$ cat src/rtl/instr_inv_queue_pkg.sv
// Shared types for the instruction-side invalidation queue: CPU configuration,
// the queued request type and the line-address width helper.
package instr_inv_queue_pkg;

    typedef struct packed {
        int unsigned INSTR_INV_QUEUE_DEPTH;
    } cpu_config_t;

    localparam cpu_config_t CPU_CFG_DEFAULT = '{INSTR_INV_QUEUE_DEPTH: 32'd4};

    typedef struct packed {
        logic [31:0] addr;
    } inv_req_t;

    // Width of addr[31:2+log2(line_w)], the part compared when coalescing.
    function automatic int line_addr_w(input int line_w);
        return 30 - $clog2(line_w);
    endfunction

endpackage

$ cat src/rtl/instr_inv_queue_if.sv
// Producer and consumer signals of the invalidation queue. The slave modport is
// the queue itself; the master modport is the data side plus icache/predictor.
interface instr_inv_queue_if #(
    parameter int DEPTH = 4
);
    localparam int CNT_W = $clog2(DEPTH + 1);

    logic             inv_valid;
    logic [31:0]      inv_addr;
    logic             inv_ready;
    logic             ic_inv_valid;
    logic [31:0]      ic_inv_addr;
    logic             ic_inv_ack;
    logic             bp_inv_valid;
    logic [31:0]      bp_inv_addr;
    logic             bp_inv_ack;
    logic             empty;
    logic [CNT_W-1:0] count;

    modport slave (
        input  inv_valid, inv_addr, ic_inv_ack, bp_inv_ack,
        output inv_ready, ic_inv_valid, ic_inv_addr, bp_inv_valid, bp_inv_addr,
               empty, count
    );

    modport master (
        output inv_valid, inv_addr, ic_inv_ack, bp_inv_ack,
        input  inv_ready, ic_inv_valid, ic_inv_addr, bp_inv_valid, bp_inv_addr,
               empty, count
    );
endinterface

$ cat src/rtl/instr_inv_fifo.sv
// Storage and pointers for the invalidation queue. Reads are asynchronous so a
// pushed entry reaches the head one cycle after the write.
module instr_inv_fifo
    import instr_inv_queue_pkg::*;
#(
    parameter int DEPTH = 4,
    parameter int CNT_W = $clog2(DEPTH + 1)
) (
    input  logic             clk,
    input  logic             rst_n,
    input  logic             wr_en,
    input  inv_req_t         wr_data,
    input  logic             rd_en,
    output inv_req_t         head_data,
    output inv_req_t         tail_data,
    output logic [CNT_W-1:0] count
);
    localparam int PTR_W = $clog2(DEPTH);

    inv_req_t         mem_reg [DEPTH];
    logic [PTR_W-1:0] wr_ptr_reg, wr_ptr_next;
    logic [PTR_W-1:0] rd_ptr_reg, rd_ptr_next;
    logic [CNT_W-1:0] count_reg, count_next;
    logic [PTR_W-1:0] tail_ptr;

    // Pointer and occupancy updates; pointers wrap naturally since DEPTH is 2^n.
    always_comb begin
        wr_ptr_next = wr_ptr_reg;
        rd_ptr_next = rd_ptr_reg;
        count_next  = count_reg;
        if (wr_en) begin
            wr_ptr_next = wr_ptr_reg + PTR_W'(1);
        end
        if (rd_en) begin
            rd_ptr_next = rd_ptr_reg + PTR_W'(1);
        end
        count_next = count_reg + CNT_W'(wr_en) - CNT_W'(rd_en);
    end

    // Pointer/count registers, cleared by reset.
    always_ff @(posedge clk) begin
        if (!rst_n) begin
            wr_ptr_reg <= '0;
            rd_ptr_reg <= '0;
            count_reg  <= '0;
        end else begin
            wr_ptr_reg <= wr_ptr_next;
            rd_ptr_reg <= rd_ptr_next;
            count_reg  <= count_next;
        end
    end

    // Entry storage; contents are don't-care until written.
    always_ff @(posedge clk) begin
        if (wr_en) begin
            mem_reg[wr_ptr_reg] <= wr_data;
        end
    end

    assign tail_ptr  = wr_ptr_reg - PTR_W'(1);
    assign head_data = mem_reg[rd_ptr_reg];
    assign tail_data = mem_reg[tail_ptr];
    assign count     = count_reg;
endmodule

$ cat src/rtl/instr_inv_queue.sv
// Invalidation queue between the data side and the instruction cache / branch
// predictor. Each head entry must be acknowledged by both consumers, in any
// order, before it pops. Pushes to the tail's cache line are merged.
module instr_inv_queue
    import instr_inv_queue_pkg::*;
#(
    parameter int DEPTH  = CPU_CFG_DEFAULT.INSTR_INV_QUEUE_DEPTH,
    parameter int LINE_W = 4
) (
    input  logic               clk,
    input  logic               rst_n,
    instr_inv_queue_if.slave   bus
);
    localparam int CNT_W    = $clog2(DEPTH + 1);
    localparam int LINE_AW  = line_addr_w(LINE_W);
    localparam int LINE_LSB = 32 - LINE_AW;
    localparam logic [CNT_W-1:0] FULL_CNT = CNT_W'(DEPTH);
    localparam logic [CNT_W-1:0] ONE_CNT  = CNT_W'(1);

    logic             ic_done_reg, ic_done_next;
    logic             bp_done_reg, bp_done_next;
    logic             ready_reg, ready_next;
    inv_req_t         head_data, tail_data, wr_data;
    logic [CNT_W-1:0] count;
    logic [CNT_W-1:0] count_next;
    logic             empty;
    logic             ic_valid, bp_valid;
    logic             ic_ack_eff, bp_ack_eff;
    logic             push, pop, coalesce, alloc;
    logic             tail_is_head, line_match, head_busy;

    assign wr_data.addr = bus.inv_addr;

    instr_inv_fifo #(
        .DEPTH (DEPTH),
        .CNT_W (CNT_W)
    ) u_fifo (
        .clk       (clk),
        .rst_n     (rst_n),
        .wr_en     (alloc),
        .wr_data   (wr_data),
        .rd_en     (pop),
        .head_data (head_data),
        .tail_data (tail_data),
        .count     (count)
    );

    assign empty    = (count == '0);
    assign ic_valid = !empty && !ic_done_reg;
    assign bp_valid = !empty && !bp_done_reg;

    // Handshake decode: acks only count while the matching valid is offered;
    // merging into the head is blocked once either consumer has touched it.
    always_comb begin
        ic_ack_eff   = bus.ic_inv_ack && ic_valid;
        bp_ack_eff   = bus.bp_inv_ack && bp_valid;
        pop          = !empty && (ic_done_reg || ic_ack_eff) && (bp_done_reg || bp_ack_eff);
        push         = bus.inv_valid && ready_reg;
        tail_is_head = (count == ONE_CNT);
        line_match   = (tail_data.addr[31:LINE_LSB] == bus.inv_addr[31:LINE_LSB]);
        head_busy    = ic_done_reg || bp_done_reg || bus.ic_inv_ack || bus.bp_inv_ack;
        coalesce     = push && !empty && line_match && !(tail_is_head && head_busy);
        alloc        = push && !coalesce;
        count_next   = count + CNT_W'(alloc) - CNT_W'(pop);
        ready_next   = (count_next != FULL_CNT);
    end

    // Done-bit next state: set by a lone ack, cleared whenever the head pops.
    always_comb begin
        ic_done_next = ic_done_reg;
        bp_done_next = bp_done_reg;
        if (pop) begin
            ic_done_next = 1'b0;
            bp_done_next = 1'b0;
        end else begin
            if (ic_ack_eff) begin
                ic_done_next = 1'b1;
            end
            if (bp_ack_eff) begin
                bp_done_next = 1'b1;
            end
        end
    end

    // Done bits and registered not-full ready.
    always_ff @(posedge clk) begin
        if (!rst_n) begin
            ic_done_reg <= 1'b0;
            bp_done_reg <= 1'b0;
            ready_reg   <= 1'b1;
        end else begin
            ic_done_reg <= ic_done_next;
            bp_done_reg <= bp_done_next;
            ready_reg   <= ready_next;
        end
    end

    assign bus.inv_ready    = ready_reg;
    assign bus.ic_inv_valid = ic_valid;
    assign bus.bp_inv_valid = bp_valid;
    assign bus.ic_inv_addr  = head_data.addr;
    assign bus.bp_inv_addr  = head_data.addr;
    assign bus.empty        = empty;
    assign bus.count        = count;
endmodule
$ cat src/flat_wrapper.sv
// flat-port wrapper written by rule: the top's interface ports become plain ports
module instr_inv_queue_flat import instr_inv_queue_pkg::*;
#(
    parameter int DEPTH  = CPU_CFG_DEFAULT.INSTR_INV_QUEUE_DEPTH,
    parameter int LINE_W = 4
)
  (clk, rst_n, bus_inv_valid, bus_inv_addr, bus_ic_inv_ack, bus_bp_inv_ack, bus_inv_ready, bus_ic_inv_valid, bus_ic_inv_addr, bus_bp_inv_valid, bus_bp_inv_addr, bus_empty, bus_count);
  instr_inv_queue_if #(.DEPTH(DEPTH)) bus_i ();
  input  logic clk;
  input  logic rst_n;
  input wire logic [$bits(bus_i.inv_valid)-1:0] bus_inv_valid;
  input wire logic [$bits(bus_i.inv_addr)-1:0] bus_inv_addr;
  input wire logic [$bits(bus_i.ic_inv_ack)-1:0] bus_ic_inv_ack;
  input wire logic [$bits(bus_i.bp_inv_ack)-1:0] bus_bp_inv_ack;
  output wire logic [$bits(bus_i.inv_ready)-1:0] bus_inv_ready;
  output wire logic [$bits(bus_i.ic_inv_valid)-1:0] bus_ic_inv_valid;
  output wire logic [$bits(bus_i.ic_inv_addr)-1:0] bus_ic_inv_addr;
  output wire logic [$bits(bus_i.bp_inv_valid)-1:0] bus_bp_inv_valid;
  output wire logic [$bits(bus_i.bp_inv_addr)-1:0] bus_bp_inv_addr;
  output wire logic [$bits(bus_i.empty)-1:0] bus_empty;
  output wire logic [$bits(bus_i.count)-1:0] bus_count;
  assign bus_i.inv_valid = bus_inv_valid;
  assign bus_i.inv_addr = bus_inv_addr;
  assign bus_i.ic_inv_ack = bus_ic_inv_ack;
  assign bus_i.bp_inv_ack = bus_bp_inv_ack;
  assign bus_inv_ready = bus_i.inv_ready;
  assign bus_ic_inv_valid = bus_i.ic_inv_valid;
  assign bus_ic_inv_addr = bus_i.ic_inv_addr;
  assign bus_bp_inv_valid = bus_i.bp_inv_valid;
  assign bus_bp_inv_addr = bus_i.bp_inv_addr;
  assign bus_empty = bus_i.empty;
  assign bus_count = bus_i.count;
  instr_inv_queue #(.DEPTH(DEPTH), .LINE_W(LINE_W)) u_core (.clk(clk), .rst_n(rst_n), .bus(bus_i));
endmodule
$ cat config.mk
export PLATFORM = ihp-sg13g2
export DESIGN_NAME = instr_inv_queue_flat
export DESIGN_NICKNAME = d
export VERILOG_FILES = /design/src/rtl/instr_inv_queue_pkg.sv /design/src/rtl/instr_inv_queue_if.sv /design/src/rtl/instr_inv_fifo.sv /design/src/rtl/instr_inv_queue.sv /design/src/flat_wrapper.sv
export SDC_FILE = /design/constraint.sdc
export NUM_CORES = 1
export LEC_CHECK = 0
export ABC_AREA = 1
export BUFFER_PORTS_ARGS = -buffer_cell sg13g2_buf_4
export CAP_MARGIN = 10
export CORE_MARGIN = 30
export CORE_UTILIZATION = 53
export DETAILED_ROUTE_END_ITERATION = 6
export PLACE_DENSITY = 0.9
export SLEW_MARGIN = 20
export SYNTH_ARGS = -nofsm -noshare
export SYNTH_HDL_FRONTEND = slang
export SYNTH_HIERARCHICAL = 1
export SYNTH_SLANG_ARGS = --single-unit
$ cat constraint.sdc
create_clock -name clk -period 1.5 [get_ports clk]
set_input_delay 0.225 -clock clk [delete_from_list [all_inputs] [get_ports clk]]
set_output_delay 0.225 -clock clk [all_outputs]
set_load 0.05 [all_outputs]
==> metrics.md, run 1 <==
| Metric | Value |
|---|---|
| CTS Hold Bufs | 0 |
| Max-Cap Viols | 0 |
| Metal3 wire len | 21.9 mm |
| Port Buffers | about 110 |
| Clock Pin Slew Worst Setup and Hold Paths | 0.03 ns |
| R2r endpoint | u_core/u_fifo/mem_reg[1][11]$_DFFE_PP_ |
| Hold crit path type | in2reg |
| Clock Sinks | 140 |
| Tmin final | 2.27 ns |
| Max FFs per register | 128 |
| Fraction of layout cells with a size suffix above 1 | 0.440 |
| Average size of a mapped cell | between 15 and 20 µm² |
| Std cell rows | 42 |
| Endpoints failing setup | 189 |
| Worst Path Max Fanout | 8 |
| Metal4 Routed Length | 11.5 mm |
| Final nets | 1360 |
| CTS tree | built |
| First-pass GRT wire length | 66.6 mm |
| CP peak stage delay | between 0.2 and 0.25 ns |
| Clk_skew | around 0.013 ns |
| Gr usage total | 0.123 |
| Outcome | finished, violations left |
| Clock buffer depth | 3 |
| Die width | roughly 220 µm |
| Worst-case vdd ir drop | 0.0145 V |
| Antenna Diode Count | 0 |
| Synth warn | 5 |
| Final Hold Fails | 0 |
| Hold EP | u_core/ic_done_reg$_SDFFE_PP0P_ |
| Largest net degree at the start of global routing | 17 |
| DR vias | between 9000 and 10000 |
| Worst skew pair latency | 0.39 ns |
| CP required | 1.76 ns |
| FF-to-FF Start | u_core/u_fifo/wr_ptr_reg[1]$_SDFFE_PN0P_ |
| Via/cell ratio | approximately 7.4 |
| CP arrival | ~2.5 ns |
| Area Growth Syn to Fin | 67.3% |
| Die height | 221 µm |
| Avg WL per Cell | 44.3 µm |
| 1st-iter DRT viols | 1631 |
| Area of all sequential standard cells | approximately 6900 µm² |
| Footprint of the multi-input gates | 6480 µm² |
| Metal2 Routed Length | 25.3 mm |
| Tap cells | 0 |
| Final Cycle Share | 1.51 |
| Initial antenna violation count | 0 |
| CP Class | reg2reg |
| RSZ-0062 raised after global routing | yes |
| Full die area | 48600 µm² |
| Max H-tree Level | 5 |
| Dpl hpwl | between 20 and 30 mm |
| Post-DRT Antenna Nets | 0 |
| Failing checks | fanout limit, setup timing |
| WL final | 59.0 mm |
| GPL Wtd Cong | 0.528 |
| Remaining Overflow, GRT | 0 |
| FMAX | 441 MHz |
| Place WS | -0.382 ns |
| Power per cell area | 1120 nW/µm² |
| I/O pins | 108 |
| Starting Density | 0.538 |
| Pleak | roughly 500 nW |
| Cell Area, Synth | 13700 µm² |
| Critical path cell sequence | buf_1, nand2_2, inv_4, buf_8, a22oi_1, nand2_2, xnor2_1, nand2_1, nor2_1, nand2_1, nor2_2, nand2_2, nand2_2, inv_4, nand2_2, nor2_2, buf_8, buf_4, buf_16, nor2_2, a21oi_1 |
| Slowest CP cell | dfrbpq_2 |
| Most used cell, CP | nand2_2 |
| Worst Tran Pin Value | 0.251 ns |
| CTS buffer count | 49 |
| Relative slew slack | 0.900 |
| Crit end category | flop |
| Hold WS | 0.0402 ns |
| Post-route setup slack | -0.765 ns |
| HP Start | rst_n |
| Remaining DRCs | 0 |
| Max-fanout violation count | 1 |
| Syn Inst Count | approximately 910 |
| Core area | 25400 µm² |
| Root Buffer | buf_8 |
| Crit path launch type | flop |
| Hold Path Cell Cnt | 3 |
| R2R depth | 21 |
| Vias in the first global route | approximately 8400 |
| Slack of the worst reg-to-reg path | -0.77 ns |
| Fillers | slightly above 500 |
| Pre-antenna DRT Iters | 5 |
| Final Max Slew Viols | 0 |
==> layout make-up <==
cell class,instances,area share
sequential,140,0.301
clock buffer,49,0.0658
clock inverter,12,0.00286
tie,140,0.0445
multi-input combinational,621,0.284
inverter,49,0.0153
timing repair buffer,322,0.287
==> worst max-delay path, delay by kind of cell (launching register included) <==
| family | cells | cell delay (ns) |
|---|---|---|
| AND/OR/NAND/NOR | 11 | 0.99 |
| AO/OA/AOI/OAI | 2 | 0.18 |
| buffers and inverters | 7 | 0.61 |
| flip-flops | 1 | 0.21 |
| XOR/XNOR | 1 | 0.13 |
==> cells in the final DEF (no fill, tap or decap), types with 3 or more instances in the layout <==
cell and n:
buf_16 62, nand2_2 110, buf_4 50, a21oi_2 65, nand2_1 86, nor2_2 69, buf_8 156, nor2_1 20
buf_1 48, dfrbpq_1 136, dfrbpq_2 4, buf_2 55, tiehi 140, nor2b_2 3, a21oi_1 70, inv_4 7
a22oi_1 88, o21ai_1 68, xnor2_1 30, inv_1 51
==> per-stage QoR <==
stage	instances	total power (W)	area, µm²	setup TNS [ns]	util
finish	1333	0.0256	22800	-90.10	0.900
global route	1333	0.0262	22800	-102.10	0.900
CTS	1269	0.0218	20200	-40.36	0.794
detailed placement	1183	0.0158	17100	-42.20	0.675
global placement	1183	0.0155	17100	-30.61	0.675
floorplan	1044	0.0131	15300	-1.78	-
==> where the power goes <==
| part | switching (W) | internal, W | total [W] |
|---|---|---|---|
| Clock | 0.00164 | 0.00319 | 0.00484 |
| Combinational | 0.00649 | 0.00552 | 0.0120 |
| Sequential | 0.00143 | 0.00735 | 0.00878 |
==> worst max-delay path by stage <==
| stage | from | endpoint | slack (ns) | cells past startpoint |
|---|---|---|---|---|
| 3_3_place_gp | u_core/u_fifo/wr_ptr_reg[0]$_SDFFE_PN0P_ | u_core/u_fifo/mem_reg[2][2]$_DFFE_PP_ | -0.26 | 18 |
| 3_5_place_dp | u_core/u_fifo/wr_ptr_reg[0]$_SDFFE_PN0P_ | u_core/u_fifo/mem_reg[0][2]$_DFFE_PP_ | -0.38 | 18 |
| 4_1_cts | u_core/u_fifo/wr_ptr_reg[1]$_SDFFE_PN0P_ | u_core/u_fifo/mem_reg[3][30]$_DFFE_PP_ | -0.35 | 20 |
| 2_1_floorplan | u_core/u_fifo/wr_ptr_reg[0]$_SDFFE_PN0P_ | u_core/u_fifo/mem_reg[1][10]$_DFFE_PP_ | -0.02 | 18 |
| 6_report | u_core/u_fifo/wr_ptr_reg[1]$_SDFFE_PN0P_ | u_core/u_fifo/mem_reg[1][11]$_DFFE_PP_ | -0.77 | 21 |
| 5_1_grt | u_core/u_fifo/wr_ptr_reg[1]$_SDFFE_PN0P_ | u_core/u_fifo/mem_reg[1][14]$_DFFE_PP_ | -0.82 | 21 |
==> layer usage <==
layer / vias to the layer above / share of wire / track usage
Metal1: 3842 / - / -
Metal2: 4650 / 0.43 / 0.317
Metal3: 1280 / 0.37 / 0.165
Metal4: 74 / 0.19 / 0.0293
Metal5: - / 0.0070 / 0
==> what timing repair did <==
item | in CTS | in global routing
pin swaps | 21 | 54
resized for setup | 180 | 282
setup buffers | 28 | 74
endpoints found under the setup margin | 198 | 198
No activity file was read; power rests on OpenSTA's default activity.
==> inputs of run 2 (changes only) <==
BUFFER_PORTS_ARGS = unset   (was -buffer_cell sg13g2_buf_4)
CORE_UTILIZATION = 57   (was 53)
DONT_BUFFER_PORTS = 1   (was unset)
==> run 2 against run 1 <==
  * The run still ends with fanout limit, setup timing unresolved
  * Largest cell class unchanged
  * Clock-buffer cell count is the same
  * Combinational power shrank 14%
  * Highest routed layer unchanged
  * Core utilization grew 3.2 points
  * First-iteration DRC count shrank 11%
  * Sequential power grew 1%
  * Cell area shrank 5.0%
  * Via count shrank 0.87%
  * Critical path depth shrank 1
  * Worst setup slack gained 0.039 ns
  * Die area shrank 5.1%
  * Critical endpoint is now u_core/u_fifo/mem_reg[1][25]$_DFFE_PP_
  * Hold slack lost 0.015 ns
==> metrics.md, run 2 (synthesized netlist as in run 1, its figures left out) <==
| Metric | Value |
|---|---|
| Hold crit path type | in2reg |
| Final Cycle Share | 1.48 (-0.0257) |
| Crit path launch type | flop |
| Commonest non-fill, non-tap cell in the layout | tiehi |
| Power per cell area | 1110 nW/µm² (-1.3%) |
| GPL Wtd Cong | 0.510 (-3.5%) |
| Pleak | 424 nW (-15%) |
| Starting Density | 0.586 (+0.0480) |
| Avg WL per Cell | 48.4 µm (+9.4%) |
| RSZ-0062 raised after global routing | yes |
| Largest net degree at the start of global routing | 17 (unchanged) |
| Post-route setup slack | -0.727 ns (+0.0386 ns) |
| WL final | 59.4 mm (+0.61%) |
| 1st-iter DRT viols | 1454 (-11%) |
| TNS Setup | -88.52 ns (+1.58 ns) |
| Antenna Diode Count | 0 (unchanged) |
| DR vias | 9760 (-0.87%) |
| Metal2 Routed Length | 24.5 mm (-2.9%) |
| Total power | 0.0240 W (-6.2%) |
| Dpl hpwl | 24.4 mm (-4.1%) |
| Place WS | -0.410 ns (-0.0284 ns) |
| Failing checks | fanout limit, setup timing |
| Clock Sinks | 140 (unchanged) |
| Initial antenna violation count | 0 (unchanged) |
| Full die area | 46100 µm² (-5.1%) |
| Gr usage total | 0.133 (+0.0103) |
| Clk_skew | 0.0114 ns (-0.00187 ns) |
| Post-DRT Antenna Nets | 0 (unchanged) |
| Area after DPL | 16300 µm² (-4.7%) |
| Vias in the first global route | 8263 (-1.5%) |
| Outcome | finished, violations left |
| Crit end category | flop |
| Remaining DRCs | 0 (unchanged) |
| Worst Path Max Fanout | 8 (unchanged) |
| CTS buffer count | 49 (unchanged) |
| Die width | 215 µm (-2.6%) |
| First-pass GRT wire length | 67.6 mm (+1.5%) |
| Relative slew slack | 0.842 (-0.0574) |
| I/O pins | 108 (unchanged) |
| Max H-tree Level | 5 (unchanged) |
| Endpoints failing setup | 190 (+0.53%) |
| Die height | 215 µm (-2.6%) |
| CP arrival | 2.46 ns (-0.06 ns) |
| Most frequent cells in the layout | 140 x tiehi, 136 x dfrbpq_1, 130 x buf_8 |
| Final Hold Fails | 0 (unchanged) |
| Fraction of layout cells with a size suffix above 1 | 0.423 (-0.0178) |
| Port Buffers | 0 (-100%) |
| Tap cells | 0 (unchanged) |
| Max-Cap Viols | 0 (unchanged) |
| Max FFs per register | 128 (unchanged) |
| Via/cell ratio | 7.96 (+7.8%) |
| Final nets | 1253 (-7.9%) |
| Worst Tran Pin Value | 0.395 ns (+0.144 ns) |
| Max-fanout violation count | 1 (unchanged) |
| Finished Cell Area | 21700 µm² (-5.0%) |
| CP required | 1.73 ns (-0.03 ns) |
| Worst-case vdd ir drop | 0.0172 V (+19%) |
| Final Max Slew Viols | 0 (unchanged) |
| Clock buffer depth | 3 (unchanged) |
| Metal4 Routed Length | 12.1 mm (+5.5%) |
| Core area | 23300 µm² (-8.2%) |
| CTS tree | built |
| Root Buffer | buf_8 |
| Remaining Overflow, GRT | 0 (unchanged) |
| Std cell rows | 40 (-4.8%) |
| FMAX | 449 MHz (+1.7%) |
| Clock Pin Slew Worst Setup and Hold Paths | 0.03 ns (about the same) |
| Worst skew pair latency | 0.39 ns (about the same) |
| Pre-antenna DRT Iters | 5 (unchanged) |
| CP Class | reg2reg |
| Metal3 wire len | 22.4 mm (+2.4%) |
| Area Growth Syn to Fin | 59.0% |
| Hold WS | 0.0249 ns (-0.0154 ns) |
| Tmin final | 2.23 ns (-0.0386 ns) |
==> run 2: layout make-up <==
cell class / count / area (µm²)
sequential: 140 / 6870
multi-input combinational: 621 / 6680
timing repair buffer: 215 / 5230
fill: 398 / 1590
clock buffer: 49 / 1500
tie: 140 / 1020
inverter: 49 / 343
clock inverter: 12 / 65.3
==> run 2: worst paths after layout <==
path / start / endpoint / slack, ns / cells after the start
setup / recovery: u_core/u_fifo/wr_ptr_reg[1]$_SDFFE_PN0P_ / u_core/u_fifo/mem_reg[1][25]$_DFFE_PP_ / -0.73 / 20
hold reg to reg: u_core/u_fifo/mem_reg[2][27]$_DFFE_PP_ / u_core/u_fifo/mem_reg[2][27]$_DFFE_PP_ / 0.32 / 2
hold / removal: bus_inv_addr[30] / u_core/u_fifo/mem_reg[3][30]$_DFFE_PP_ / 0.02 / 2
setup reg to reg: u_core/u_fifo/wr_ptr_reg[1]$_SDFFE_PN0P_ / u_core/u_fifo/mem_reg[1][25]$_DFFE_PP_ / -0.73 / 20
==> run 2: critical path, stage by stage, from the launching register on <==
cell and delay [ns]:
dfrbpq_2 0.23, inv_4 0.05, nand2_1 0.07, inv_4 0.07, buf_8 0.10, a22oi_1 0.14
nand2_1 0.13, xnor2_1 0.16, nand2_1 0.12, nor2_2 0.07, nand2_2 0.05, nor2_2 0.04
nand2_2 0.04, nand2_2 0.07, inv_4 0.06, nand2_2 0.07, nor2_2 0.15, buf_4 0.17
buf_8 0.10, nor2_2 0.04, a21oi_1 0.13
==> run 2: what timing repair did <==
item                       in CTS  in global routing
setup endpoints to repair     198                199
hold endpoints to repair       18                  3
pin swaps                      49                 65
setup buffers                  29                 21
hold buffers                   10                  3
resized for setup             208                276
==> run 2: per-layer routing <==
layer   part of all wire  track usage
Metal4              0.20       0.0373
Metal3              0.38        0.176
Metal2              0.41        0.341
Metal5            0.0059            0
==> run 2: report_power, final <==
| group | internal, W | switching, W |
|---|---|---|
| sequential | 0.00735 | 0.00154 |
| clock | 0.00319 | 0.00168 |
| combinational | 0.00413 | 0.00615 |
==> run 2: through the flow <==
stage,std cells,utilization
floorplan,1044,-
global placement,1120,0.700
detailed placement,1120,0.700
CTS,1215,0.845
global route,1226,0.932
finish,1226,0.932
==> inputs of run 3 (changes only) <==
PLACE_DENSITY = 0.89   (was 0.9)
SYNTH_HIERARCHICAL = unset   (was 1)
clock period = 1.8 ns   (was 1.5 ns; I/O delays follow)
==> run 3 against run 2 <==
  * The flow still finishes with violations (fanout limit, setup timing)
  * Flip-flop and latch count did not move
  * Sequential share of layout area rose by 0.58 points
  * Critical path type unchanged
  * Register-to-register slack improved by 0.27 ns
==> metrics.md, run 3 <==
| Metric | Value |
|---|---|
| Worst-case vdd ir drop | 0.00948 V (-45%) |
| Die height | 220 µm (+2.6%) |
| Critical path cell sequence | buf_8, nand2_2, buf_1, buf_4, nor2b_1, nor2_1, nand3_1, nand2_1, nor2_2, nand3_1, nor2_2, nand2_2, nand2_2, buf_1, buf_2, nor2_2, buf_8, buf_16, nor2_2, a21oi_1 |
| Busiest grt layer | Metal2 |
| Finished Cell Area | 21300 µm² (-1.8%) |
| Core area | 25400 µm² (+8.9%) |
| Register area share after synthesis | 0.468 |
| Final Hold Fails | 0 (unchanged) |
| CTS tree | built |
| Commonest non-fill, non-tap cell in the layout | nand2_1 |
| Pint | 0.0117 W (-20%) |
| Reg power frac | 0.389 (+0.019) |
| I/O pins | 108 (unchanged) |
| Area after DPL | 17100 µm² (+4.9%) |
| Synth area leader | dfrbpq_1 |
| 1st-iter DRT viols | 1272 (-13%) |
| Final Cycle Share | 1.25 (-0.231) |
| Remaining DRCs | 0 (unchanged) |
| Vias in the first global route | 8209 (-0.65%) |
| Sw frac | 0.372 (-0.0179) |
| Synth top cells by count | 281 x nand2_1, 140 x dfrbpq_1, 103 x o21ai_1 |
| Syn Inst Count | 1062 (+17%) |
| Most used cell, CP | nor2_2 |
| Initial antenna violation count | 0 (unchanged) |
| WL final | 51.3 mm (-14%) |
| Full die area | 48500 µm² (+5.2%) |
| GRT Metal2 Usage | 0.265 (-0.0766) |
| Clock group share of total power | 0.212 (+0.009) |
| Clock Sinks | 140 (unchanged) |
| Clock Pin Slew Worst Setup and Hold Paths | 0.03 ns (about the same) |
| Avg WL per Cell | 37.2 µm (-23%) |
| Power per cell area | 876 nW/µm² (-21%) |
| Combinational Power Share | 0.399 (-0.029) |
| Clk_skew | 0.0395 ns (+0.0280 ns) |
| CP required | 2.01 ns (+0.28 ns) |
| Pre-antenna DRT Iters | 5 (unchanged) |
| Gr usage total | 0.104 (-0.0289) |
| Synth top area share | 0.468 |
| Distinct cell type count after synthesis | 25 |
| Worst Path Max Fanout | 7 (-1) |
| Max FFs per register | 128 (unchanged) |
| Max-Cap Viols | 0 (unchanged) |
| Count leader, synth | nand2_1 |
| Average size of a mapped cell | 13.8 µm² (-8.5%) |
| CP Class | reg2reg |
| Max-fanout violation count | 1 (unchanged) |
| Remaining Overflow, GRT | 0 (unchanged) |
| Starting Density | 0.577 (-0.00898) |
| Crit path launch type | flop |
| Std cell rows | 42 (+5.0%) |
| Main synth FF type | dfrbpq_1 |
| Synth warn | 1 (-4) |
| RSZ-0062 raised after global routing | yes |
| Port Buffers | 0 (unchanged) |
| Dpl hpwl | 25.7 mm (+5.4%) |
| Switch Pwr | 0.00694 W (-26%) |
| Antenna Diode Count | 0 (unchanged) |
| Hold crit path type | in2reg |
| Failing checks | fanout limit, setup timing |
| Crit end category | flop |
| Max H-tree Level | 5 (unchanged) |
| Final nets | 1405 (+12%) |
| Outcome | finished, violations left |
| GR Metal3 Demand/Resource | 0.151 (-0.0257) |
| Final Max Slew Viols | 0 (unchanged) |
| Worst skew pair latency | 0.40 ns (about the same) |
| Post-route setup slack | -0.456 ns (+0.270 ns) |
| Relative slew slack | 0.875 (+0.0326) |
| Pleak | 523 nW (+24%) |
| Area Growth Syn to Fin | 45.6% |
| Most frequent cells in the layout | 165 x nand2_1, 146 x nand2_2, 140 x tiehi |
| CTS buffer count | 49 (unchanged) |
| Fillers | 708 (+78%) |
| DR vias | 9812 (+0.53%) |
| Post-DRT Antenna Nets | 0 (unchanged) |
| Synth top area cells | dfrbpq_1 47%, nand2_1 14%, o21ai_1 6.4% |
| Cell Area, Synth | 14600 µm² (+7.3%) |
| Metal4 Use GR | 0.0158 (-0.0214) |
| Worst Tran Pin Value | 0.313 ns (-0.0817 ns) |
| Clock buffer depth | 3 (unchanged) |
| Count of state elements after synthesis | 140 |
| Fraction of layout cells with a size suffix above 1 | 0.327 (-0.0960) |
| Tmin final | 2.26 ns (+0.0298 ns) |
| Via/cell ratio | 7.12 (-11%) |
| Endpoints failing setup | 138 (-27%) |
| CP arrival | 2.47 ns (about the same) |
| Largest net degree at the start of global routing | 17 (unchanged) |
| CP peak stage delay | 0.24 ns (about the same) |
| GPL Wtd Cong | 0.510 (about the same) |
| Die width | 220 µm (+2.6%) |
| Hold Path Cell Cnt | 2 (unchanged) |
| Hold WS | 0.0247 ns (-0.000155 ns) |
| Tap cells | 0 (unchanged) |
| Slowest CP cell | dfrbpq_2 |
| FMAX | 443 MHz (-1.3%) |
| R2R depth | 20 (unchanged) |
| First-pass GRT wire length | 58.0 mm (-14%) |
| Root Buffer | buf_8 |
==> run 3: stage by stage <==
stage | setup slack [ns] | utilization | TNS [ns] | power [W] | cells
CTS | -0.106 | 0.758 | -3.71 | 0.0170 | 1361
global placement | -0.158 | 0.674 | -12.06 | 0.0126 | 1280
global route | -0.633 | 0.840 | -61.35 | 0.0193 | 1378
detailed placement | -0.259 | 0.674 | -23.55 | 0.0129 | 1280
floorplan | 0.0159 | - | 0 | 0.0109 | 1201
finish | -0.456 | 0.840 | -41.03 | 0.0187 | 1378
==> run 3: power groups by stage <==
stage / clock (W) / sequential [W] / combinational, W
5_1_grt: 0.00411 / 0.00734 / 0.00783
3_5_place_dp: 0 / 0.00695 / 0.00591
6_report: 0.00396 / 0.00726 / 0.00746
4_1_cts: 0.00383 / 0.00696 / 0.00620
3_3_place_gp: 0 / 0.00691 / 0.00574
2_1_floorplan: 0 / 0.00671 / 0.00418
==> run 3: what timing repair did <==
item                                   CTS  global route
setup endpoints to repair              136           194
endpoints found under the hold margin    8             0
resized for setup                       71           270
hold buffers                             6             0
setup buffers                           15            22
pin swaps                               19            34
==> run 3: path summary, 6_finish.rpt <==
| kind | start | endpoint | slack (ns) |
|---|---|---|---|
| setup / recovery | u_core.u_fifo.wr_ptr_reg[1]$_SDFFE_PN0P_ | u_core.u_fifo.mem_reg[3][1]$_DFFE_PP_ | -0.46 |
| hold / removal | bus_bp_inv_ack | u_core.bp_done_reg$_SDFFE_PP0P_ | 0.02 |
| setup reg to reg | u_core.u_fifo.wr_ptr_reg[1]$_SDFFE_PN0P_ | u_core.u_fifo.mem_reg[3][1]$_DFFE_PP_ | -0.46 |
| hold reg to reg | u_core.u_fifo.mem_reg[0][0]$_DFFE_PP_ | u_core.u_fifo.mem_reg[0][0]$_DFFE_PP_ | 0.29 |
==> run 3: worst max-delay path: cells and delay by family (launching register included) <==
kind	cells	cell delay, ns
buffers and inverters	7	0.75
flip-flops	1	0.24
AND/OR/NAND/NOR	12	0.95
AO/OA/AOI/OAI	1	0.12
==> run 3: area by class of cell <==
type	count	area, µm²	share of cell area
clock buffers	49	1500	0.0706
clock inverters	12	65.3	0.00306
inverters	56	341	0.0160
multi-input cells	768	7240	0.340
flip-flops and latches	140	6870	0.322
tie cells	140	1020	0.0477
repair buffers	213	4280	0.201
==> run 3: cells by family after synthesis <==
group,count (synthesis),synth area share
simple gates,519,0.282
compound gates,238,0.152
buf+inv,153,0.0865
flops,140,0.468
xor+xnor,11,0.0109
other cells,1,0.000496
==> run 3: metal layers <==
layer   part of all wire  wire [µm]
Metal4              0.18       9110
Metal3              0.37      19100
Metal5            0.0066        341
Metal2              0.44      22700
